==> src/rtl/ctrl_pkg.sv <==
// Shared types and constants for the RV32I pipeline control block:
// ALU codes, decode control word, pipeline register layouts, forwarding helper.
package ctrl_pkg;

   localparam int ALU_W = 4;

   typedef enum logic [ALU_W-1:0] {
      ALU_ADD   = 4'd0,
      ALU_SUB   = 4'd1,
      ALU_AND   = 4'd2,
      ALU_OR    = 4'd3,
      ALU_XOR   = 4'd4,
      ALU_SLT   = 4'd5,
      ALU_SLTU  = 4'd6,
      ALU_SLL   = 4'd7,
      ALU_SRL   = 4'd8,
      ALU_SRA   = 4'd9,
      ALU_MUL   = 4'd10,
      ALU_PASSB = 4'd11
   } alu_ctrl_t;

   localparam logic [1:0] RES_ALU = 2'b00;
   localparam logic [1:0] RES_MEM = 2'b01;
   localparam logic [1:0] RES_PC4 = 2'b10;

   localparam logic [2:0] IMM_I = 3'b000;
   localparam logic [2:0] IMM_S = 3'b001;
   localparam logic [2:0] IMM_B = 3'b010;
   localparam logic [2:0] IMM_J = 3'b011;
   localparam logic [2:0] IMM_U = 3'b100;

   localparam logic [1:0] FWD_RF  = 2'b00;
   localparam logic [1:0] FWD_WB  = 2'b01;
   localparam logic [1:0] FWD_MEM = 2'b10;

   localparam logic [6:0] OP_R      = 7'b0110011;
   localparam logic [6:0] OP_I      = 7'b0010011;
   localparam logic [6:0] OP_LOAD   = 7'b0000011;
   localparam logic [6:0] OP_STORE  = 7'b0100011;
   localparam logic [6:0] OP_BRANCH = 7'b1100011;
   localparam logic [6:0] OP_JAL    = 7'b1101111;
   localparam logic [6:0] OP_JALR   = 7'b1100111;
   localparam logic [6:0] OP_LUI    = 7'b0110111;
   localparam logic [6:0] OP_AUIPC  = 7'b0010111;

   typedef struct packed {
      logic [1:0] result_src;
      logic       mem_write;
      alu_ctrl_t  alu_ctrl;
      logic       alu_src;
      logic [2:0] imm_src;
      logic       reg_write;
      logic       jump_src;
      logic       a_type;
      logic       jump;
      logic       branch;
      logic       illegal;
   } ctrl_word_t;

   localparam ctrl_word_t BUBBLE = '{
      result_src: RES_ALU, mem_write: 1'b0, alu_ctrl: ALU_ADD, alu_src: 1'b0,
      imm_src: IMM_I, reg_write: 1'b0, jump_src: 1'b0, a_type: 1'b0,
      jump: 1'b0, branch: 1'b0, illegal: 1'b0
   };

   typedef struct packed {
      ctrl_word_t ctrl;
      logic [2:0] funct3;
      logic [4:0] rs1;
      logic [4:0] rs2;
      logic [4:0] rd;
   } id_ex_t;

   typedef struct packed {
      logic [4:0] rd;
      logic       reg_write;
      logic       mem_write;
      logic [1:0] result_src;
   } ex_mem_t;

   typedef struct packed {
      logic [4:0] rd;
      logic       reg_write;
      logic [1:0] result_src;
   } mem_wb_t;

   localparam id_ex_t ID_EX_RST = '{
      ctrl: BUBBLE, funct3: 3'd0, rs1: 5'd0, rs2: 5'd0, rd: 5'd0
   };
   localparam ex_mem_t EX_MEM_RST = '{
      rd: 5'd0, reg_write: 1'b0, mem_write: 1'b0, result_src: RES_ALU
   };
   localparam mem_wb_t MEM_WB_RST = '{
      rd: 5'd0, reg_write: 1'b0, result_src: RES_ALU
   };

   // MEM result is newer than WB, so it wins; x0 is hardwired and never forwarded.
   function automatic logic [1:0] fwd_sel(input logic [4:0] rs,
                                          input logic       rw_m,
                                          input logic [4:0] rd_m,
                                          input logic       rw_w,
                                          input logic [4:0] rd_w);
      if (rw_m && (rd_m != 5'd0) && (rd_m == rs))
         return FWD_MEM;
      else if (rw_w && (rd_w != 5'd0) && (rd_w == rs))
         return FWD_WB;
      else
         return FWD_RF;
   endfunction

endpackage

==> src/rtl/ctrl_pipeline_if.sv <==
// Decode-side instruction/branch inputs and stage-aligned control outputs
// of the pipeline control block.
interface ctrl_pipeline_if #(
   parameter int WIDTH      = 32,
   parameter int ALU_CTRL_W = 4
);
   logic [WIDTH-1:0]      instr_d;
   logic                  pc_src_e;
   logic [2:0]            imm_src_d;
   logic [ALU_CTRL_W-1:0] alu_ctrl_e;
   logic                  alu_src_e;
   logic                  a_type_e;
   logic                  jump_src_e;
   logic                  branch_e;
   logic                  jump_e;
   logic [2:0]            funct3_e;
   logic                  mem_write_m;
   logic [1:0]            result_src_w;
   logic                  reg_write_w;
   logic                  stall_f;
   logic                  stall_d;
   logic                  flush_d;
   logic                  flush_e;
   logic [1:0]            forward_a_e;
   logic [1:0]            forward_b_e;
   logic                  illegal_e;

   modport master (
      output instr_d, pc_src_e,
      input  imm_src_d, alu_ctrl_e, alu_src_e, a_type_e, jump_src_e, branch_e,
             jump_e, funct3_e, mem_write_m, result_src_w, reg_write_w, stall_f,
             stall_d, flush_d, flush_e, forward_a_e, forward_b_e, illegal_e
   );

   modport slave (
      input  instr_d, pc_src_e,
      output imm_src_d, alu_ctrl_e, alu_src_e, a_type_e, jump_src_e, branch_e,
             jump_e, funct3_e, mem_write_m, result_src_w, reg_write_w, stall_f,
             stall_d, flush_d, flush_e, forward_a_e, forward_b_e, illegal_e
   );
endinterface

==> src/rtl/rv_decoder.sv <==
// RV32I (+ optional MUL) instruction decoder: instruction word to control word.
// Anything unrecognised becomes a bubble with the illegal flag set.
module rv_decoder
   import ctrl_pkg::*;
#(
   parameter int WIDTH    = 32,
   parameter bit ENABLE_M = 1'b0
) (
   input  logic [WIDTH-1:0] instr,
   output ctrl_word_t       ctrl
);
   logic [6:0] opcode;
   logic [6:0] funct7;
   logic [2:0] funct3;
   logic       legal;
   ctrl_word_t c;
   logic       unused_fields;

   assign opcode        = instr[6:0];
   assign funct3        = instr[14:12];
   assign funct7        = instr[31:25];
   assign unused_fields = ^{instr[24:15], instr[11:7]};

   always_comb begin
      c     = BUBBLE;
      legal = 1'b1;
      case (opcode)
         OP_R: begin
            c.reg_write = 1'b1;
            case ({funct7, funct3})
               {7'b0000000, 3'b000}: c.alu_ctrl = ALU_ADD;
               {7'b0100000, 3'b000}: c.alu_ctrl = ALU_SUB;
               {7'b0000000, 3'b001}: c.alu_ctrl = ALU_SLL;
               {7'b0000000, 3'b010}: c.alu_ctrl = ALU_SLT;
               {7'b0000000, 3'b011}: c.alu_ctrl = ALU_SLTU;
               {7'b0000000, 3'b100}: c.alu_ctrl = ALU_XOR;
               {7'b0000000, 3'b101}: c.alu_ctrl = ALU_SRL;
               {7'b0100000, 3'b101}: c.alu_ctrl = ALU_SRA;
               {7'b0000000, 3'b110}: c.alu_ctrl = ALU_OR;
               {7'b0000000, 3'b111}: c.alu_ctrl = ALU_AND;
               {7'b0000001, 3'b000}: begin
                  if (ENABLE_M) c.alu_ctrl = ALU_MUL;
                  else          legal      = 1'b0;
               end
               default: legal = 1'b0;
            endcase
         end
         OP_I: begin
            c.reg_write = 1'b1;
            c.alu_src   = 1'b1;
            c.imm_src   = IMM_I;
            case (funct3)
               3'b000: c.alu_ctrl = ALU_ADD;
               3'b010: c.alu_ctrl = ALU_SLT;
               3'b011: c.alu_ctrl = ALU_SLTU;
               3'b100: c.alu_ctrl = ALU_XOR;
               3'b110: c.alu_ctrl = ALU_OR;
               3'b111: c.alu_ctrl = ALU_AND;
               3'b001: begin
                  if (funct7 == 7'b0000000) c.alu_ctrl = ALU_SLL;
                  else                      legal      = 1'b0;
               end
               default: begin
                  if (funct7 == 7'b0000000)      c.alu_ctrl = ALU_SRL;
                  else if (funct7 == 7'b0100000) c.alu_ctrl = ALU_SRA;
                  else                           legal      = 1'b0;
               end
            endcase
         end
         OP_LOAD: begin
            c.reg_write  = 1'b1;
            c.alu_src    = 1'b1;
            c.imm_src    = IMM_I;
            c.result_src = RES_MEM;
            if (funct3 == 3'b011 || funct3 == 3'b110 || funct3 == 3'b111) legal = 1'b0;
         end
         OP_STORE: begin
            c.mem_write = 1'b1;
            c.alu_src   = 1'b1;
            c.imm_src   = IMM_S;
            if (funct3[2] || funct3 == 3'b011) legal = 1'b0;
         end
         OP_BRANCH: begin
            c.branch   = 1'b1;
            c.imm_src  = IMM_B;
            c.alu_ctrl = ALU_SUB;
            if (funct3 == 3'b010 || funct3 == 3'b011) legal = 1'b0;
         end
         OP_JAL: begin
            c.jump       = 1'b1;
            c.reg_write  = 1'b1;
            c.imm_src    = IMM_J;
            c.result_src = RES_PC4;
         end
         OP_JALR: begin
            // target comes from the ALU (rs1 + imm) rather than PC + imm
            c.jump       = 1'b1;
            c.jump_src   = 1'b1;
            c.reg_write  = 1'b1;
            c.alu_src    = 1'b1;
            c.imm_src    = IMM_I;
            c.result_src = RES_PC4;
            if (funct3 != 3'b000) legal = 1'b0;
         end
         OP_LUI: begin
            c.reg_write = 1'b1;
            c.alu_src   = 1'b1;
            c.imm_src   = IMM_U;
            c.alu_ctrl  = ALU_PASSB;
         end
         OP_AUIPC: begin
            c.reg_write = 1'b1;
            c.alu_src   = 1'b1;
            c.a_type    = 1'b1;
            c.imm_src   = IMM_U;
         end
         default: legal = 1'b0;
      endcase
      if (!legal) begin
         c         = BUBBLE;
         c.illegal = 1'b1;
      end
   end

   assign ctrl = c;

endmodule

==> src/rtl/ctrl_pipeline.sv <==
// Pipelined control/hazard unit: carries decoded controls through ID/EX, EX/MEM
// and MEM/WB and produces load-use stalls, branch flushes and EX forward selects.
module ctrl_pipeline
   import ctrl_pkg::*;
#(
   parameter int WIDTH      = 32,
   parameter int ALU_CTRL_W = 4,
   parameter bit ENABLE_M   = 1'b0
) (
   input  logic           clk,
   input  logic           rst,
   ctrl_pipeline_if.slave bus
);
   ctrl_word_t dec_ctrl;
   id_ex_t     id_ex_d, id_ex_q;
   ex_mem_t    ex_mem_d, ex_mem_q;
   mem_wb_t    mem_wb_d, mem_wb_q;
   logic [4:0] rs1_d, rs2_d, rd_d;
   logic       load_use;
   logic       flush_e;
   logic       unused_imm;

   rv_decoder #(
      .WIDTH    (WIDTH),
      .ENABLE_M (ENABLE_M)
   ) u_dec (
      .instr (bus.instr_d),
      .ctrl  (dec_ctrl)
   );

   assign rs1_d = bus.instr_d[19:15];
   assign rs2_d = bus.instr_d[24:20];
   assign rd_d  = bus.instr_d[11:7];

   assign load_use = (id_ex_q.ctrl.result_src == RES_MEM) && (id_ex_q.rd != 5'd0) &&
                     ((id_ex_q.rd == rs1_d) || (id_ex_q.rd == rs2_d));
   assign flush_e  = load_use || bus.pc_src_e;

   always_comb begin
      id_ex_d = ID_EX_RST;
      if (!flush_e) begin
         id_ex_d.ctrl   = dec_ctrl;
         id_ex_d.funct3 = bus.instr_d[14:12];
         id_ex_d.rs1    = rs1_d;
         id_ex_d.rs2    = rs2_d;
         id_ex_d.rd     = rd_d;
      end
      ex_mem_d = '{rd: id_ex_q.rd, reg_write: id_ex_q.ctrl.reg_write,
                   mem_write: id_ex_q.ctrl.mem_write, result_src: id_ex_q.ctrl.result_src};
      mem_wb_d = '{rd: ex_mem_q.rd, reg_write: ex_mem_q.reg_write,
                   result_src: ex_mem_q.result_src};
   end

   always_ff @(posedge clk) begin
      if (rst) begin
         id_ex_q  <= ID_EX_RST;
         ex_mem_q <= EX_MEM_RST;
         mem_wb_q <= MEM_WB_RST;
      end else begin
         id_ex_q  <= id_ex_d;
         ex_mem_q <= ex_mem_d;
         mem_wb_q <= mem_wb_d;
      end
   end

   // imm_src is consumed in Decode only; the EX copy is carried but not used
   assign unused_imm = ^id_ex_q.ctrl.imm_src;

   assign bus.imm_src_d    = dec_ctrl.imm_src;
   assign bus.alu_ctrl_e   = ALU_CTRL_W'(id_ex_q.ctrl.alu_ctrl);
   assign bus.alu_src_e    = id_ex_q.ctrl.alu_src;
   assign bus.a_type_e     = id_ex_q.ctrl.a_type;
   assign bus.jump_src_e   = id_ex_q.ctrl.jump_src;
   assign bus.branch_e     = id_ex_q.ctrl.branch;
   assign bus.jump_e       = id_ex_q.ctrl.jump;
   assign bus.funct3_e     = id_ex_q.funct3;
   assign bus.illegal_e    = id_ex_q.ctrl.illegal;
   assign bus.mem_write_m  = ex_mem_q.mem_write;
   assign bus.result_src_w = mem_wb_q.result_src;
   assign bus.reg_write_w  = mem_wb_q.reg_write;

   // a coinciding branch flush cancels the stall so the wrong-path fetch is dropped
   assign bus.stall_f = load_use && !bus.pc_src_e;
   assign bus.stall_d = load_use && !bus.pc_src_e;
   assign bus.flush_d = bus.pc_src_e;
   assign bus.flush_e = flush_e;

   assign bus.forward_a_e = fwd_sel(id_ex_q.rs1, ex_mem_q.reg_write, ex_mem_q.rd,
                                    mem_wb_q.reg_write, mem_wb_q.rd);
   assign bus.forward_b_e = fwd_sel(id_ex_q.rs2, ex_mem_q.reg_write, ex_mem_q.rd,
                                    mem_wb_q.reg_write, mem_wb_q.rd);

endmodule

==> src/flat_wrapper.sv <==
// flat-port wrapper written by rule: the top's interface ports become plain ports
module ctrl_pipeline_flat import ctrl_pkg::*;
#(
   parameter int WIDTH      = 32,
   parameter int ALU_CTRL_W = 4,
   parameter bit ENABLE_M   = 1'b0
)
  (clk, rst, bus_instr_d, bus_pc_src_e, bus_imm_src_d, bus_alu_ctrl_e, bus_alu_src_e, bus_a_type_e, bus_jump_src_e, bus_branch_e, bus_jump_e, bus_funct3_e, bus_mem_write_m, bus_result_src_w, bus_reg_write_w, bus_stall_f, bus_stall_d, bus_flush_d, bus_flush_e, bus_forward_a_e, bus_forward_b_e, bus_illegal_e);
  ctrl_pipeline_if #(.WIDTH(WIDTH), .ALU_CTRL_W(ALU_CTRL_W)) bus_i ();
  input  logic clk;
  input  logic rst;
  input wire logic [$bits(bus_i.instr_d)-1:0] bus_instr_d;
  input wire logic [$bits(bus_i.pc_src_e)-1:0] bus_pc_src_e;
  output wire logic [$bits(bus_i.imm_src_d)-1:0] bus_imm_src_d;
  output wire logic [$bits(bus_i.alu_ctrl_e)-1:0] bus_alu_ctrl_e;
  output wire logic [$bits(bus_i.alu_src_e)-1:0] bus_alu_src_e;
  output wire logic [$bits(bus_i.a_type_e)-1:0] bus_a_type_e;
  output wire logic [$bits(bus_i.jump_src_e)-1:0] bus_jump_src_e;
  output wire logic [$bits(bus_i.branch_e)-1:0] bus_branch_e;
  output wire logic [$bits(bus_i.jump_e)-1:0] bus_jump_e;
  output wire logic [$bits(bus_i.funct3_e)-1:0] bus_funct3_e;
  output wire logic [$bits(bus_i.mem_write_m)-1:0] bus_mem_write_m;
  output wire logic [$bits(bus_i.result_src_w)-1:0] bus_result_src_w;
  output wire logic [$bits(bus_i.reg_write_w)-1:0] bus_reg_write_w;
  output wire logic [$bits(bus_i.stall_f)-1:0] bus_stall_f;
  output wire logic [$bits(bus_i.stall_d)-1:0] bus_stall_d;
  output wire logic [$bits(bus_i.flush_d)-1:0] bus_flush_d;
  output wire logic [$bits(bus_i.flush_e)-1:0] bus_flush_e;
  output wire logic [$bits(bus_i.forward_a_e)-1:0] bus_forward_a_e;
  output wire logic [$bits(bus_i.forward_b_e)-1:0] bus_forward_b_e;
  output wire logic [$bits(bus_i.illegal_e)-1:0] bus_illegal_e;
  assign bus_i.instr_d = bus_instr_d;
  assign bus_i.pc_src_e = bus_pc_src_e;
  assign bus_imm_src_d = bus_i.imm_src_d;
  assign bus_alu_ctrl_e = bus_i.alu_ctrl_e;
  assign bus_alu_src_e = bus_i.alu_src_e;
  assign bus_a_type_e = bus_i.a_type_e;
  assign bus_jump_src_e = bus_i.jump_src_e;
  assign bus_branch_e = bus_i.branch_e;
  assign bus_jump_e = bus_i.jump_e;
  assign bus_funct3_e = bus_i.funct3_e;
  assign bus_mem_write_m = bus_i.mem_write_m;
  assign bus_result_src_w = bus_i.result_src_w;
  assign bus_reg_write_w = bus_i.reg_write_w;
  assign bus_stall_f = bus_i.stall_f;
  assign bus_stall_d = bus_i.stall_d;
  assign bus_flush_d = bus_i.flush_d;
  assign bus_flush_e = bus_i.flush_e;
  assign bus_forward_a_e = bus_i.forward_a_e;
  assign bus_forward_b_e = bus_i.forward_b_e;
  assign bus_illegal_e = bus_i.illegal_e;
  ctrl_pipeline #(.WIDTH(WIDTH), .ALU_CTRL_W(ALU_CTRL_W), .ENABLE_M(ENABLE_M)) u_core (.clk(clk), .rst(rst), .bus(bus_i));
endmodule
==> config.mk <==
export PLATFORM = asap7
export DESIGN_NAME = ctrl_pipeline_flat
export DESIGN_NICKNAME = d
export VERILOG_FILES = /design/src/rtl/ctrl_pkg.sv /design/src/rtl/ctrl_pipeline_if.sv /design/src/rtl/rv_decoder.sv /design/src/rtl/ctrl_pipeline.sv /design/src/flat_wrapper.sv
export SDC_FILE = /design/constraint.sdc
export NUM_CORES = 1
export LEC_CHECK = 0
export ABC_AREA = 1
export ABC_CLOCK_PERIOD_IN_PS = 313
export BUFFER_PORTS_ARGS = -buffer_cell BUFx3_ASAP7_75t_R
export CAP_MARGIN = 20
export CORE_UTILIZATION = 56
export CORNER = TC
export CTS_CLUSTER_DIAMETER = 20
export DETAILED_ROUTE_END_ITERATION = 6
export PLACE_DENSITY = 0.81
export SLEW_MARGIN = 20
export SYNTH_ARGS = -nofsm -noshare
export SYNTH_HDL_FRONTEND = slang
export SYNTH_HIERARCHICAL = 1
export SYNTH_MINIMUM_KEEP_SIZE = 0
export SYNTH_SLANG_ARGS = --single-unit
export TNS_END_PERCENT = 50
==> constraint.sdc <==
# times in ps, capacitances in fF
create_clock -name clk -period 313 [get_ports clk]
set_input_delay 46.95 -clock clk [delete_from_list [all_inputs] [get_ports clk]]
set_output_delay 46.95 -clock clk [all_outputs]
set_load 0.5 [all_outputs]
==> asap7_excerpts/config.mk <==
# Some lines of asap7/config.mk
# The design's config.mk overrides what is set with ?=.
export DONT_USE_CELLS          = *x1p*_ASAP7* *xp*_ASAP7*
export DONT_USE_CELLS          += SDF* ICG*
export IO_PLACER_H             ?= M4
export IO_PLACER_V             ?= M5
export MIN_ROUTING_LAYER       ?= M2
export MIN_CLK_ROUTING_LAYER   ?= M4
export MAX_ROUTING_LAYER       ?= M7
==> asap7_excerpts/tech.lef <==
# Some lines of asap7/lef/asap7_tech_1x_201209.lef
LAYER M2
  TYPE ROUTING ;
  DIRECTION HORIZONTAL ;
  WIDTH 0.018 ;
  PITCH 0.045 0.036 ;
END M2
LAYER M3
  TYPE ROUTING ;
  DIRECTION VERTICAL ;
  PITCH 0.036 ;
  WIDTH 0.018 ;
END M3
LAYER M4
  TYPE ROUTING ;
  DIRECTION HORIZONTAL ;
  PITCH 0.048 ;
  WIDTH 0.024 ;
END M4
LAYER M5
  TYPE ROUTING ;
  DIRECTION VERTICAL ;
  PITCH 0.048 ;
  WIDTH 0.024 ;
END M5
LAYER M6
  TYPE ROUTING ;
  DIRECTION HORIZONTAL ;
  PITCH 0.064 ;
  WIDTH 0.032 ;
END M6
LAYER M7
  TYPE ROUTING ;
  DIRECTION VERTICAL ;
  PITCH 0.064 ;
  WIDTH 0.032 ;
  TYPE ROUTING ;
  DIRECTION VERTICAL ;
END M7
# Some lines of asap7/lef/asap7sc7p5t_28_R_1x_220121a.lef
SITE asap7sc7p5t
  CLASS CORE ;
  SIZE 0.054 BY 0.270 ;
END asap7sc7p5t
==> asap7_excerpts/setRC.tcl <==
# Some lines of asap7/setRC.tcl
# kohm/um and fF/um, for estimates until the routed wires are extracted.
set_layer_rc -layer M2 -resistance 4.62311E-02 -capacitance 1.84542E-01
set_layer_rc -layer M3 -resistance 3.63251E-02 -capacitance 1.53955E-01
set_layer_rc -layer M4 -resistance 2.03083E-02 -capacitance 1.89434E-01
set_layer_rc -layer M5 -resistance 1.93005E-02 -capacitance 1.71593E-01
set_layer_rc -layer M6 -resistance 1.18619E-02 -capacitance 1.76146E-01
set_layer_rc -layer M7 -resistance 1.25311E-02 -capacitance 1.47030E-01
set_wire_rc -signal -resistance 3.23151E-02 -capacitance 1.73323E-01
set_wire_rc -clock -resistance 5.13971E-02 -capacitance 1.44549E-01
==> asap7_excerpts/cells.lib <==
/* Parts of the Liberty data used for synthesis and timing (excerpt, values as in the source). It
   holds, for a selection of cell families, the type with the most total area after synthesis of run
   1. It also covers part of the worst setup path after synthesis of run 1. Some of that path's arcs
   have their delay table, with only the index points near the path's slews and loads. The other
   tables are samples, cut to their first index points. Units and nominal conditions, the same in
   each file, are given once. Everything else is left out. */
/* asap7/lib/NLDM/asap7sc7p5t_INVBUF_RVT_TT_nldm_220122.lib.gz */
library (asap7sc7p5t_INVBUF_RVT_TT_nldm_211120) {
  delay_model : table_lookup;
  capacitive_load_unit (1,ff);
  leakage_power_unit : "1pW";
  time_unit : "1ps";
  voltage_unit : "1V";
  nom_temperature : 25;
  nom_voltage : 0.7;
  operating_conditions (PVT_0P7V_25C) {
    process : 1;
    temperature : 25;
    voltage : 0.7;
  }
  lu_table_template (delay_template_7x7_x1) {
    variable_1 : input_net_transition;
    variable_2 : total_output_net_capacitance;
  }
  cell (INVx1_ASAP7_75t_R) {
    area : 0.04374;
    leakage_power () {
      value : 51.1588;
    }
    pin (Y) {
      direction : output;
      function : "!A";
      max_capacitance : 46.08;
      timing () {
        related_pin : "A";
        timing_sense : negative_unate;
        timing_type : combinational;
        cell_fall (delay_template_7x7_x1) {
          index_1 ("5, 10");
          index_2 ("1.44, 2.88");
          values ( \
            "8.39622, 13.0781", \
            "10.1596, 14.8368" \
          );
        }
      }
    }
    pin (A) {
      direction : input;
      capacitance : 0.619928;
      rise_capacitance : 0.619928;
      fall_capacitance : 0.619647;
    }
  }
}
/* asap7/lib/NLDM/asap7sc7p5t_OA_RVT_TT_nldm_211120.lib.gz */
library (asap7sc7p5t_OA_RVT_TT_nldm_211120) {
  lu_table_template (delay_template_7x7_x1) {
    variable_1 : input_net_transition;
    variable_2 : total_output_net_capacitance;
  }
  cell (OAI21x1_ASAP7_75t_R) {
    area : 0.11664;
    pin (Y) {
      direction : output;
      function : "(!A1 * !A2) + (!B)";
      max_capacitance : 46.08;
      timing () {
        related_pin : "A2";
        timing_sense : negative_unate;
        timing_type : combinational;
        cell_rise (delay_template_7x7_x1) {
          index_1 ("5, 10, 20");
          index_2 ("2.88, 5.76, 11.52");
          values ( \
            "18.7966, 29.9517, 52.2451", \
            "20.1832, 31.3675, 53.6559", \
            "22.8561, 34.0502, 56.3046" \
          );
        }
      }
    }
    pin (A1) {
      direction : input;
      capacitance : 1.1124;
      rise_capacitance : 1.1124;
      fall_capacitance : 1.09705;
    }
    pin (A2) {
      direction : input;
      capacitance : 0.952497;
      rise_capacitance : 0.952497;
      fall_capacitance : 0.952422;
    }
    pin (B) {
      direction : input;
      capacitance : 1.25069;
      rise_capacitance : 1.24855;
      fall_capacitance : 1.25069;
    }
  }
}
/* asap7/lib/NLDM/asap7sc7p5t_SEQ_RVT_TT_nldm_220123.lib */
library (asap7sc7p5t_SEQ_RVT_TT_nldm_220123) {
  power_lut_template (passive_power_template_7x1) {
    variable_1 : input_transition_time;
  }
  cell (DFFHQNx1_ASAP7_75t_R) {
    area : 0.2916;
    leakage_power () {
      value : 229.737;
    }
    pin (QN) {
      direction : output;
      function : "IQN";
      max_capacitance : 46.08;
    }
    pin (CLK) {
      direction : input;
      capacitance : 0.474736;
      rise_capacitance : 0.474467;
      fall_capacitance : 0.474736;
      internal_power () {
        when : "(!D * !QN)";
        fall_power (passive_power_template_7x1) {
          index_1 ("5, 10, 20");
          values ( \
            "0.573837, 0.570405, 0.564506" \
          );
        }
      }
    }
    pin (D) {
      direction : input;
      capacitance : 0.558822;
      rise_capacitance : 0.558822;
      fall_capacitance : 0.555706;
    }
    ff (IQN,IQNN) {
      clocked_on : "CLK";
      next_state : "!D";
    }
  }
}
/* asap7/lib/NLDM/asap7sc7p5t_SIMPLE_RVT_TT_nldm_211120.lib.gz */
library (asap7sc7p5t_SIMPLE_RVT_TT_nldm_211120) {
  lu_table_template (delay_template_7x7_x1) {
    variable_1 : input_net_transition;
    variable_2 : total_output_net_capacitance;
  }
  power_lut_template (power_template_7x7_x1) {
    variable_1 : input_transition_time;
    variable_2 : total_output_net_capacitance;
  }
  cell (AND2x4_ASAP7_75t_R) {
    area : 0.1458;
    pin (Y) {
      direction : output;
      function : "(A * B)";
      max_capacitance : 184.32;
      timing () {
        related_pin : "B";
        timing_sense : positive_unate;
        timing_type : combinational;
        cell_fall (delay_template_7x7_x1) {
          index_1 ("20, 40, 80");
          index_2 ("2.88, 5.76");
          values ( \
            "23.5853, 26.6441", \
            "29.9107, 33.0329", \
            "38.7101, 42.114" \
          );
        }
      }
    }
    pin (A) {
      direction : input;
      capacitance : 1.02282;
      rise_capacitance : 1.02282;
      fall_capacitance : 1.00014;
    }
    pin (B) {
      direction : input;
      capacitance : 0.986417;
      rise_capacitance : 0.98545;
      fall_capacitance : 0.986417;
    }
  }
  cell (NOR2x1_ASAP7_75t_R) {
    area : 0.08748;
    leakage_power () {
      value : 82.0628;
    }
    pin (Y) {
      direction : output;
      function : "(!A * !B)";
      max_capacitance : 46.08;
      internal_power () {
        related_pin : "B";
        rise_power (power_template_7x7_x1) {
          index_1 ("5, 10");
          index_2 ("0.72, 1.44");
          values ( \
            "0.228081, 0.232551", \
            "0.22085, 0.227728" \
          );
        }
      }
    }
    pin (A) {
      direction : input;
      capacitance : 1.00136;
      rise_capacitance : 0.963743;
      fall_capacitance : 1.00136;
    }
    pin (B) {
      direction : input;
      capacitance : 1.01718;
      rise_capacitance : 1.01718;
      fall_capacitance : 1.01471;
    }
  }
  cell (NOR2x2_ASAP7_75t_R) {
    area : 0.1458;
    pin (Y) {
      direction : output;
      function : "(!A * !B)";
      max_capacitance : 92.16;
      timing () {
        related_pin : "A";
        timing_sense : negative_unate;
        timing_type : combinational;
        cell_fall (delay_template_7x7_x1) {
          index_1 ("20, 40");
          index_2 ("2.88, 5.76, 11.52");
          values ( \
            "16.426, 21.2654, 30.7164", \
            "21.9103, 27.9938, 37.7915" \
          );
        }
      }
    }
    pin (A) {
      direction : input;
      capacitance : 1.93079;
      rise_capacitance : 1.86264;
      fall_capacitance : 1.93079;
    }
    pin (B) {
      direction : input;
      capacitance : 2.05083;
      rise_capacitance : 2.05083;
      fall_capacitance : 2.04352;
    }
  }
  cell (XOR2x2_ASAP7_75t_R) {
    area : 0.16038;
    leakage_power () {
      value : 239.295;
    }
    pin (Y) {
      direction : output;
      function : "(A * !B) + (!A * B)";
      max_capacitance : 92.16;
    }
    pin (A) {
      direction : input;
      capacitance : 0.920837;
      rise_capacitance : 0.839147;
      fall_capacitance : 0.920837;
    }
    pin (B) {
      direction : input;
      capacitance : 0.972031;
      rise_capacitance : 0.972031;
      fall_capacitance : 0.964337;
    }
  }
}
# == Use of the excerpt's cells after synthesis of run 1 ==
# synth_cell_usage
cell_type,count,total_area_um2
DFFHQNx1,49,14.288
NOR2x1,70,6.124
INVx1,70,3.062
XOR2x2,19,3.047
OAI21x1,13,1.516
NOR2x2,8,1.166
AND2x4,2,0.292
other types (23),120,13.559
total,351,43.055

# == Cell delays on the worst setup path before layout of run 1 ==
# OpenSTA, ideal clock, no wires.
# synth_path_start
kind,input -> register
port_arrival_ps,47.0
# synth_arcs
cell_type,arc,edges,input_slew_ps,output_load_fF,cell_delay_ps,out_arrival_ps
NOR2x1,A -> Y,rise -> fall,0.0,3.89,17.7,64.6
NAND2x2,A -> Y,fall -> rise,31.3,4.50,26.0,90.6
NOR2x2,A -> Y,rise -> fall,30.6,3.32,20.2,110.8
AND2x4,B -> Y,fall -> fall,21.2,3.70,24.8,135.6
NOR2x2,B -> Y,fall -> rise,11.2,2.01,11.4,147.0
NAND2x1,B -> Y,rise -> fall,15.6,0.95,10.1,157.2
OAI21x1,A2 -> Y,fall -> rise,11.7,6.52,34.8,191.9
AND2x4,A -> Y,rise -> rise,63.1,0.62,26.5,218.4
INVx1,A -> Y,rise -> fall,8.1,1.93,11.1,229.5
NOR2x2,A -> Y,fall -> rise,15.0,0.56,10.2,239.7
# synth_capture
arrival_time_ps,239.7
required_time_ps,292.8
path_slack_ps,53.1

==> results of run 1 <==
-- cells in the final DEF, fill, tap and decap left out --
cell type	Yosys	final
DFFHQNx1_ASAP7_75t_R	49	49
INVx2_ASAP7_75t_R	1	1
AOI211x1_ASAP7_75t_R	1	1
OAI21x1_ASAP7_75t_R	13	13
AND4x1_ASAP7_75t_R	3	3
AOI21x1_ASAP7_75t_R	8	8
AND2x4_ASAP7_75t_R	2	2
INVx1_ASAP7_75t_R	70	70
OR3x1_ASAP7_75t_R	6	6
AO22x1_ASAP7_75t_R	1	1
BUFx24_ASAP7_75t_R	0	3
NAND2x2_ASAP7_75t_R	5	5
XNOR2x2_ASAP7_75t_R	11	11
AND3x1_ASAP7_75t_R	9	9
BUFx3_ASAP7_75t_R	1	71
OA21x2_ASAP7_75t_R	3	3
AO21x1_ASAP7_75t_R	3	3
NOR2x1_ASAP7_75t_R	70	70
NAND3x1_ASAP7_75t_R	3	3
BUFx6f_ASAP7_75t_R	4	1
AND2x2_ASAP7_75t_R	10	10
OR4x1_ASAP7_75t_R	2	2
NAND2x1_ASAP7_75t_R	25	25
XOR2x2_ASAP7_75t_R	19	19
NOR3x1_ASAP7_75t_R	5	5
NAND3x2_ASAP7_75t_R	1	1
NOR3x2_ASAP7_75t_R	2	2
AOI221x1_ASAP7_75t_R	1	1
NOR2x2_ASAP7_75t_R	8	8
BUFx2_ASAP7_75t_R	14	10
-- where the power goes --
| group | internal (mW) | switching (mW) | total, mW |
|---|---|---|---|
| clock network | 0.111 | 0.0603 | 0.171 |
| logic | 0.0313 | 0.0320 | 0.0634 |
| registers | 0.187 | 0.00368 | 0.191 |
| total | 0.329 | 0.0960 | 0.425 |
-- sequential cells by signal, indices dropped and copies added, names as in the netlist --
signal                   count
u_core/bus.alu_ctrl_e        4
u_core/bus.a_type_e          1
u_core/bus.branch_e          1
u_core/bus.result_src_w      2
u_core/bus.illegal_e         1
u_core/bus.alu_src_e         1
u_core/bus.reg_write_w       1
u_core/id_ex_q              10
u_core/mem_wb_q              5
u_core/bus.mem_write_m       1
u_core/bus.funct3_e          3
u_core/ex_mem_q              8
u_core/ex_mem_d              9
u_core/bus.jump_e            1
u_core/bus.jump_src_e        1
-- synthesized netlist by cell type (all sizes together), types with 2 or more instances --
| library cell | instances |
|---|---|
| AND2 | 12 |
| NAND2 | 30 |
| XNOR2 | 11 |
| NOR3 | 7 |
| AND3 | 9 |
| AND4 | 3 |
| NAND3 | 4 |
| OAI21 | 13 |
| AO21 | 3 |
| BUF | 20 |
| OA21 | 3 |
| NOR2 | 78 |
| OR3 | 6 |
| OR4 | 2 |
| XOR2 | 19 |
| DFFHQN | 49 |
| INV | 71 |
| AOI21 | 8 |
-- cell families after synthesis --
kind of cell,synth area share (%)
AO/OA/AOI/OAI,8.20
AND/OR/NAND/NOR,35.7
XOR/XNOR,11.2
flip-flops,33.2
buffers and inverters,11.8
-- routing by layer --
layer	vias to the layer above	track usage [%]
M6	0	0
M7	-	0
M1	1156	-
M3	97	16.8
M5	0	2.72
M4	41	2.40
M2	1293	13.5
-- final timing paths --
| path | from | end | cells past startpoint |
|---|---|---|---|
| hold / removal | bus_instr_d[10] | u_core/ex_mem_d[7]$_SDFF_PP0_ | 3 |
| setup reg to reg | u_core/ex_mem_d[6]$_SDFF_PP0_ | u_core/bus.alu_ctrl_e[1]$_SDFF_PP0_ | 8 |
| hold reg to reg | u_core/ex_mem_d[3]$_SDFF_PP0_ | u_core/ex_mem_q[3]$_SDFF_PP0_ | 1 |
| setup / recovery | u_core/ex_mem_q[5]$_SDFF_PP0_ | bus_forward_a_e[0] | 5 |
-- critical path, cell delays in order, from the launching register on --
cell	delay, ps
DFFHQNx1_ASAP7_75t_R	75
XNOR2x2_ASAP7_75t_R	36
AND4x1_ASAP7_75t_R	30
AND3x1_ASAP7_75t_R	30
NOR2x1_ASAP7_75t_R	14
BUFx3_ASAP7_75t_R	18
-- cell type report --
class | instances | area share, %
well taps | 64 | 3.63
flip-flops and latches | 49 | 27.8
multi-input cells | 211 | 46.1
inverters | 71 | 6.07
repair buffers | 77 | 13.1
clock buffers | 8 | 3.26
-- timing repair --
action | 4_1_cts | 5_1_grt
setup buffers | 5 | 1
hold buffers | 0 | 5
endpoints found under the hold margin | 0 | 5
pin swaps | 1 | 5
endpoints found under the setup margin | 3 | 5
==> flow_summary.ini, run 1 <==
[run_status]
run_status = finished, final reports clean

[timing]
worst-slew-pin-transition_ps = 74.9
period_share_pct = 97.9
final-hold-violation-count = 0
fin_setup_tns_ps = 0
period_minus_slack_ps = 307
layout_setup_ws_ps = 6.48
setup_viol_count_final = 0
slew-limit-headroom_pct = 76.6
timing.clock.skew_ps = 4.90
timing.final.max_slew_violations = 0
fmax_mhz = 3260
rsz0062_at_grt = yes
hold_slack_ps = 2.25

[power]
p_total_mw = 0.425
p_leak_nw = 46.7
pwr_density_cell_nw_per_um2 = 8280
vdd.ir_drop.worst_mv = 3.01

[place]
post_dp_cell_area_um2 = 48.8
hpwl_um = 556
dp_slack_ps = 15.9
gpl_congestion = 0.511
numPortBuffers = 62
place_inst = 461

[route]
drt_iter0_drc = 22
topRoutingLayerUsed = M5
detail_route.wirelength_um = 645
average_wire_per_standard_cell_um = 1.34
m3RoutedLength_um = 351
first_pass_iters = 3
vias = 2587
routed_m4_length_um = 45
drt-m2-wl_um = 215
final_antenna_net_count = 0
viasPerCell = 5.39
drcViolationCount = 0

[clock_tree]
max-clock-path-buffers = 2
cts_tree = built
htree_levels = 2
clock-root-buffer = BUFx2_ASAP7_75t_R
clock_latency_ps = 56
clk_slew_on_worst_s_h_paths_ps = 44
post_cts_resize_count = 0
tritoncts.num_buffers = 5
clock_sinks = 49

[layout]
post_route_cells_drive_above_1_share_pct = 35.3
finalNetCount = 450
multiInputGateArea_um2 = 23.7
syn_to_final_growth_pct = 19.3
final_design_area_no_fill_um2 = 51.4
antenna_cells_inserted = 0
area.sequential_um2 = 14.3
layout.core_utilization_pct = 68.4
final_cell_count_no_fill = 480
fillerInstances = 412

[job]
cap_violations = 0

[critical_path]
cp.required_ps = 266
worstSetupEndpointType = primary output
setup.reg_to_reg.worst_slack_ps = 34
crit_path_start_kind = register
critPathArrivalTime_ps = 260
timing_worst_setup_path_type = register to primary output
critical_path_peak_fanout = 4

[synth]
synth.area.top_cells = DFFHQNx1_ASAP7_75t_R 33%, NOR2x1_ASAP7_75t_R 14%, INVx1_ASAP7_75t_R 7.1%
syn_inst = 351
asyncSetResetFlopFracSynth_pct = 0
dominantRegCellSynth = DFFHQNx1_ASAP7_75t_R
synth.ff_latch_count = 49
avgSynthCellArea_um2 = 0.123
synthDominantCellAreaShare_pct = 33.2
yosysTopAreaCell = DFFHQNx1_ASAP7_75t_R
synth-warning-count = 34
synthesis.area_um2 = 43.1
yosysSeqAreaShare_pct = 33.2
synth_fp_nets = 386
synth.lib_cells_used.distinct = 30

[global_route]
track_usage_pct = 7.34
global_route_wire_length_before_repair_um = 1100
grt_pass1_vias = 2660
grt_max_degree = 33
globalRouteOverflowTotal = 0

[die]
io_pins = 63
die_h_um = 10.8
num_rows = 32
initial_utilization_pct = 57.3
die-area_um2 = 116
die_width_um = 10.8
core_area_um2 = 75.1

[hold_path]
hp-class = primary input to register
No activity file was read; power rests on OpenSTA's default activity.
==> run 2, diff against run 1 <==
--- a/config.mk
+++ b/config.mk
@@ -13,11 +13,9 @@
 export CORNER = TC
 export CTS_CLUSTER_DIAMETER = 20
 export DETAILED_ROUTE_END_ITERATION = 6
-export PLACE_DENSITY = 0.81
+export PLACE_DENSITY = 0.82
 export SLEW_MARGIN = 20
 export SYNTH_ARGS = -nofsm -noshare
 export SYNTH_HDL_FRONTEND = slang
-export SYNTH_HIERARCHICAL = 1
-export SYNTH_MINIMUM_KEEP_SIZE = 0
 export SYNTH_SLANG_ARGS = --single-unit
 export TNS_END_PERCENT = 50
==> flow_summary.ini, run 2 <==
[global_route]
global_route_wire_length_before_repair_um = 1030
grt_pass1_vias = 2477
grt_max_degree = 20
track_usage_pct = 7.22
globalRouteOverflowTotal = 0

[synth]
asyncSetResetFlopFracSynth_pct = 0
synth_fp_nets = 338
dominantRegCellSynth = DFFHQNx1_ASAP7_75t_R
synth-warning-count = 1
synth.ff_latch_count = 49
synth.area.top_cells = DFFHQNx1_ASAP7_75t_R 35%, NOR2x1_ASAP7_75t_R 9.5%, XNOR2x2_ASAP7_75t_R 7.2%
synthesis.area_um2 = 40.3
synth.lib_cells_used.distinct = 31
yosysTopAreaCell = DFFHQNx1_ASAP7_75t_R
yosysMostFrequentCell = DFFHQNx1_ASAP7_75t_R
avgSynthCellArea_um2 = 0.133
yosysSeqAreaShare_pct = 35.4
synthDominantCellAreaShare_pct = 35.4
synth.cells.most_frequent = 49 x DFFHQNx1_ASAP7_75t_R, 44 x NOR2x1_ASAP7_75t_R, 37 x INVx1_ASAP7_75t_R
syn_inst = 303

[place]
hpwl_um = 534
place_inst = 419
numPortBuffers = 62
gpl_congestion = 0.510
post_dp_cell_area_um2 = 46.8

[clock_tree]
clock_sinks = 49
max-clock-path-buffers = 2
cts_tree = built
clock_latency_ps = 56
clock-root-buffer = BUFx2_ASAP7_75t_R
clk_slew_on_worst_s_h_paths_ps = 43
tritoncts.num_buffers = 5
htree_levels = 2

[die]
core_area_um2 = 70.5
initial_utilization_pct = 57.2
num_rows = 31
die_width_um = 10.5
die_h_um = 10.5
die-area_um2 = 110
io_pins = 63

[route]
detail_route.wirelength_um = 595
drcViolationCount = 0
first_pass_iters = 2
final_antenna_net_count = 0
average_wire_per_standard_cell_um = 1.38
viasPerCell = 5.63
vias = 2420
drt_iter0_drc = 12

[timing]
period_minus_slack_ps = 312
hold_slack_ps = 4.01
rsz0062_at_grt = yes
worst-slew-pin-transition_ps = 71.5
fin_setup_tns_ps = 0
period_share_pct = 99.8
timing.clock.skew_ps = 6.66
setup_viol_count_final = 0
timing.final.max_slew_violations = 0
final-hold-violation-count = 0
fmax_mhz = 3200
slew-limit-headroom_pct = 77.7

[layout]
final_design_area_no_fill_um2 = 47.6
final_cell_count_no_fill = 430
post_route_cells_drive_above_1_share_pct = 46.5
fillerInstances = 382
layout_commonest_cell = BUFx3_ASAP7_75t_R
syn_to_final_growth_pct = 18.1
largest_register_ff_count = 10
regMostFlops = u_core.id_ex_q
finalNetCount = 402
layout.cells.most_common_list = 75 x BUFx3_ASAP7_75t_R, 49 x DFFHQNx1_ASAP7_75t_R, 44 x NOR2x1_ASAP7_75t_R
antenna_cells_inserted = 0

[hold_path]
hold_depth = 2
hp-class = primary input to register

[critical_path]
critical-path-top-delay-family = flip-flops
cells_traversed_along_the_worst_timing_path = XNOR2x2 -> NOR2x1 -> NAND3x1 -> AOI21x1 -> AND2x2 -> BUFx3
cp_slowest_stage_delay_ps = 77
worstSetupEndpointType = primary output
critical_path_buf_inv_count = 1
rr_worst_depth = 8
cp.required_ps = 266
setup.reg_to_reg.worst_slack_ps = 37
critical_path_peak_fanout = 4
timing_worst_setup_path_type = register to primary output
crit_path_start_kind = register
critPathArrivalTime_ps = 265
crit_cells = 6
cp_slowest_cell = DFFHQNx1_ASAP7_75t_R

[job]
cap_violations = 0

[power]
pwr_density_cell_nw_per_um2 = 6910
vdd.ir_drop.worst_mv = 1.78
p_leak_nw = 43.3

[run_status]
run_status = finished, final reports clean
-- run 2: final cells by class --
class	count	area, µm²	share of cell area, %
Multi-Input combinational cell	193	22.2	46.6
Clock buffer	7	0.554	1.16
Inverter	40	1.84	3.86
Timing Repair Buffer	78	6.85	14.4
Tap cell	62	1.81	3.80
Clock inverter	1	0.0729	0.153
Sequential cell	49	14.3	30.0
-- run 2: through the flow --
step / total power, mW / setup slack (ps) / util [%]
2_1_floorplan: 0.237 / 13.5 / -
3_3_place_gp: 0.255 / 7.26 / 66.3
3_5_place_dp: 0.255 / 5.17 / 66.3
4_1_cts: 0.330 / -2.22 / 67.3
5_1_grt: 0.337 / -9.21 / 67.5
6_report: 0.329 / 0.558 / 67.5
-- run 2: path summary, 6_finish.rpt --
kind | from | to
setup / recovery | u_core.ex_mem_d[8]$_SDFF_PP0_ | bus_stall_d
hold / removal | bus_instr_d[7] | u_core.ex_mem_d[4]$_SDFF_PP0_
setup reg to reg | u_core.ex_mem_d[8]$_SDFF_PP0_ | u_core.bus.alu_ctrl_e[0]$_SDFF_PP0_
hold reg to reg | u_core.ex_mem_d[3]$_SDFF_PP0_ | u_core.ex_mem_q[3]$_SDFF_PP0_
-- run 2: power by group --
group,switching (mW),internal (mW),leakage (nW),total (mW)
Combinational,0.0251,0.0311,31.8,0.0563
Sequential,0.00382,0.187,10.8,0.191
Clock,0.0551,0.0266,0.622,0.0817
-- run 2: logic make-up (layout without fill, tap and decap cells) --
group	Yosys count	after routing	synth area share (%)
simple gates	137	137	35.8
buf+inv	61	126	9.48
flops	49	49	35.4
xor+xnor	30	30	11.9
compound gates	26	26	7.34
-- run 2: worst reg2reg max path, stage by stage (launching register included) --
cell and delay [ps]:
DFFHQNx1_ASAP7_75t_R 75, XNOR2x2_ASAP7_75t_R 38, NOR2x1_ASAP7_75t_R 12, NAND3x1_ASAP7_75t_R 19, AOI21x1_ASAP7_75t_R 21, NOR3x1_ASAP7_75t_R 23, OAI21x1_ASAP7_75t_R 18, BUFx6f_ASAP7_75t_R 32
NOR3x2_ASAP7_75t_R 22
-- run 2: per-layer routing --
layer,vias up,wire length (µm),track usage (%)
M1,1042,-,-
M2,1233,187,12.4
M3,98,334,17.0
M4,47,35,2.17
M5,0,38,3.29
M6,0,0,0
M7,-,0,0
-- run 2: what timing repair did --
action                                  4_1_cts  5_1_grt
setup buffers                                 1        0
gates resized for setup                       0        0
endpoints found under the setup margin        3        7
cloned                                        0        0
hold endpoints to repair                      0        2
hold buffers                                  0        2
pin swaps                                     7        5
==> run 3, diff against run 2 <==
--- a/config.mk
+++ b/config.mk
@@ -9,6 +9,7 @@
 export ABC_CLOCK_PERIOD_IN_PS = 313
 export BUFFER_PORTS_ARGS = -buffer_cell BUFx3_ASAP7_75t_R
 export CAP_MARGIN = 20
+export CORE_ASPECT_RATIO = 1.1
 export CORE_UTILIZATION = 56
 export CORNER = TC
 export CTS_CLUSTER_DIAMETER = 20
==> flow_summary.ini, run 3 (same netlist as run 2, synthesis figures left out) <==
[critical_path]
cp.required_ps = 266
cp_slowest_stage_delay_ps = 71
reg2reg_to = u_core.ex_mem_d[3]$_SDFF_PP0_
worst_path_most_repeated_cell = BUFx3_ASAP7_75t_R
setup.reg_to_reg.worst_slack_ps = 26
cp_slowest_cell = DFFHQNx1_ASAP7_75t_R
crit_path_start_kind = register
cells_traversed_along_the_worst_timing_path = BUFx3 -> XOR2x2 -> NAND3x1 -> AOI21x1 -> AND2x2 -> BUFx3
critical_path_peak_fanout = 4
critPathArrivalTime_ps = 258
worstSetupEndpointType = primary output
timing_worst_setup_path_type = register to primary output
rr_worst_depth = 9
regToRegStartpoint = u_core.ex_mem_d[5]$_SDFF_PP0_

[place]
hpwl_um = 543
gpl_congestion = 0.504
numPortBuffers = 62

[hold_path]
hp-class = primary input to register
hold_path_end = u_core.ex_mem_d[8]$_SDFF_PP0_
hold_depth = 2
timing.hold.worst.start = bus_instr_d[11]

[timing]
worst-slew-pin-transition_ps = 70.1
final-hold-violation-count = 0
fin_setup_tns_ps = 0
fmax_mhz = 3280
timing.final.max_slew_violations = 0
period_share_pct = 97.6
rsz0062_at_grt = yes
slew-limit-headroom_pct = 78.1
timing.clock.skew_ps = 5.51
setup_viol_count_final = 0
period_minus_slack_ps = 305

[power]
pwr_density_cell_nw_per_um2 = 6790
vdd.ir_drop.worst_mv = 1.97
p_leak_nw = 45.4
p_total_mw = 0.331

[clock_tree]
cts_tree = built
clock_latency_ps = 55
tritoncts.num_buffers = 5
clk_slew_on_worst_s_h_paths_ps = 41
clock_sinks = 49
htree_levels = 2
clock-root-buffer = BUFx2_ASAP7_75t_R
max-clock-path-buffers = 2

[die]
die-area_um2 = 110
io_pins = 63
num_rows = 32
die_width_um = 10.1
die_h_um = 10.9
core_area_um2 = 69.5
initial_utilization_pct = 58.0

[route]
final_antenna_net_count = 0
drcViolationCount = 0
routed_m4_length_um = 37
first_pass_iters = 2
viasPerCell = 5.51
detail_route.wirelength_um = 622
vias = 2428
drt_iter0_drc = 22
drt-m2-wl_um = 188
m3RoutedLength_um = 358
average_wire_per_standard_cell_um = 1.41

[layout]
layout.core_utilization_pct = 70.2
antenna_cells_inserted = 0
regMostFlops = u_core.id_ex_q
fillerInstances = 361
syn_to_final_growth_pct = 21.0
layout.cells.most_common_list = 86 x BUFx3_ASAP7_75t_R, 49 x DFFHQNx1_ASAP7_75t_R, 42 x NOR2x1_ASAP7_75t_R
largest_register_ff_count = 10
finalNetCount = 411
layout_commonest_cell = BUFx3_ASAP7_75t_R
post_route_cells_drive_above_1_share_pct = 48.3

[run_status]
run_status = finished, final reports clean

[global_route]
globalRouteOverflowTotal = 0
track_usage_pct = 7.35
global_route_wire_length_before_repair_um = 1040
grt_pass1_vias = 2514
grt_max_degree = 20

[job]
cap_violations = 0
-- run 3: area by class of cell --
type                    count  area [µm²]  area share [%]
clock inverters             1      0.0729           0.149
repair buffers             87        7.67            15.7
multi-input cells         193        22.5            46.1
flip-flops and latches     49        14.3            29.3
clock buffers               7       0.554            1.14
well taps                  64        1.87            3.83
inverters                  40        1.84            3.77
-- run 3: critical path, delay by kind of cell (launching register included) --
family          cells  cell delay [ps]
buf+inv             2               44
simple gates        2               45
compound gates      1               18
xor+xnor            1               26
flops               1               71
-- run 3: report_power, final --
part	total (mW)	internal, mW	switching (mW)	leakage, nW
clock network	0.0814	0.0266	0.0548	0.622
registers	0.191	0.187	0.00346	10.8
logic	0.0590	0.0326	0.0263	34.0
-- run 3: what timing repair did --
action                     in CTS  in global routing
pin swaps                       2                 13
setup buffers                   5                  8
gates cloned                    0                  0
setup endpoints to repair       2                  7
gates resized for setup         0                  4
hold buffers                    0                  0
-- run 3: worst max-delay path by stage --
| stage | slack [ps] | cells past startpoint | to | from |
|---|---|---|---|---|
| detailed placement | 3 | 12 | bus_imm_src_d[0] | bus_instr_d[28] |
| global route | -3 | 6 | bus_stall_d | u_core.ex_mem_d[5]$_SDFF_PP0_ |
| CTS | 0.08 | 6 | bus_stall_f | u_core.ex_mem_d[5]$_SDFF_PP0_ |
| finish | 8 | 6 | bus_stall_f | u_core.ex_mem_d[5]$_SDFF_PP0_ |
| floorplan | 14 | 13 | bus_imm_src_d[1] | bus_instr_d[5] |
| global placement | 7 | 12 | bus_imm_src_d[1] | bus_instr_d[28] |
-- run 3: per-stage QoR --
step / hold WS (ps) / instance area, µm² / instances / setup WS (ps)
floorplan: 45.4 / 40.3 / 303 / 13.5
global placement: 49.0 / 46.8 / 421 / 6.93
detailed placement: 49.2 / 46.8 / 421 / 2.60
CTS: 1.92 / 47.9 / 434 / 0.0829
global route: 0.0420 / 48.8 / 441 / -3.40
finish: 3.46 / 48.8 / 441 / 7.66
-- run 3: routing by layer --
| layer | track usage (%) | vias to the layer above | share of wire, % |
|---|---|---|---|
| M1 | - | 1059 | - |
| M2 | 12.4 | 1232 | 30 |
| M3 | 17.4 | 93 | 58 |
| M4 | 2.07 | 44 | 5.9 |
| M5 | 3.42 | 0 | 5.9 |
| M6 | 0 | 0 | 0 |
| M7 | 0 | - | 0 |
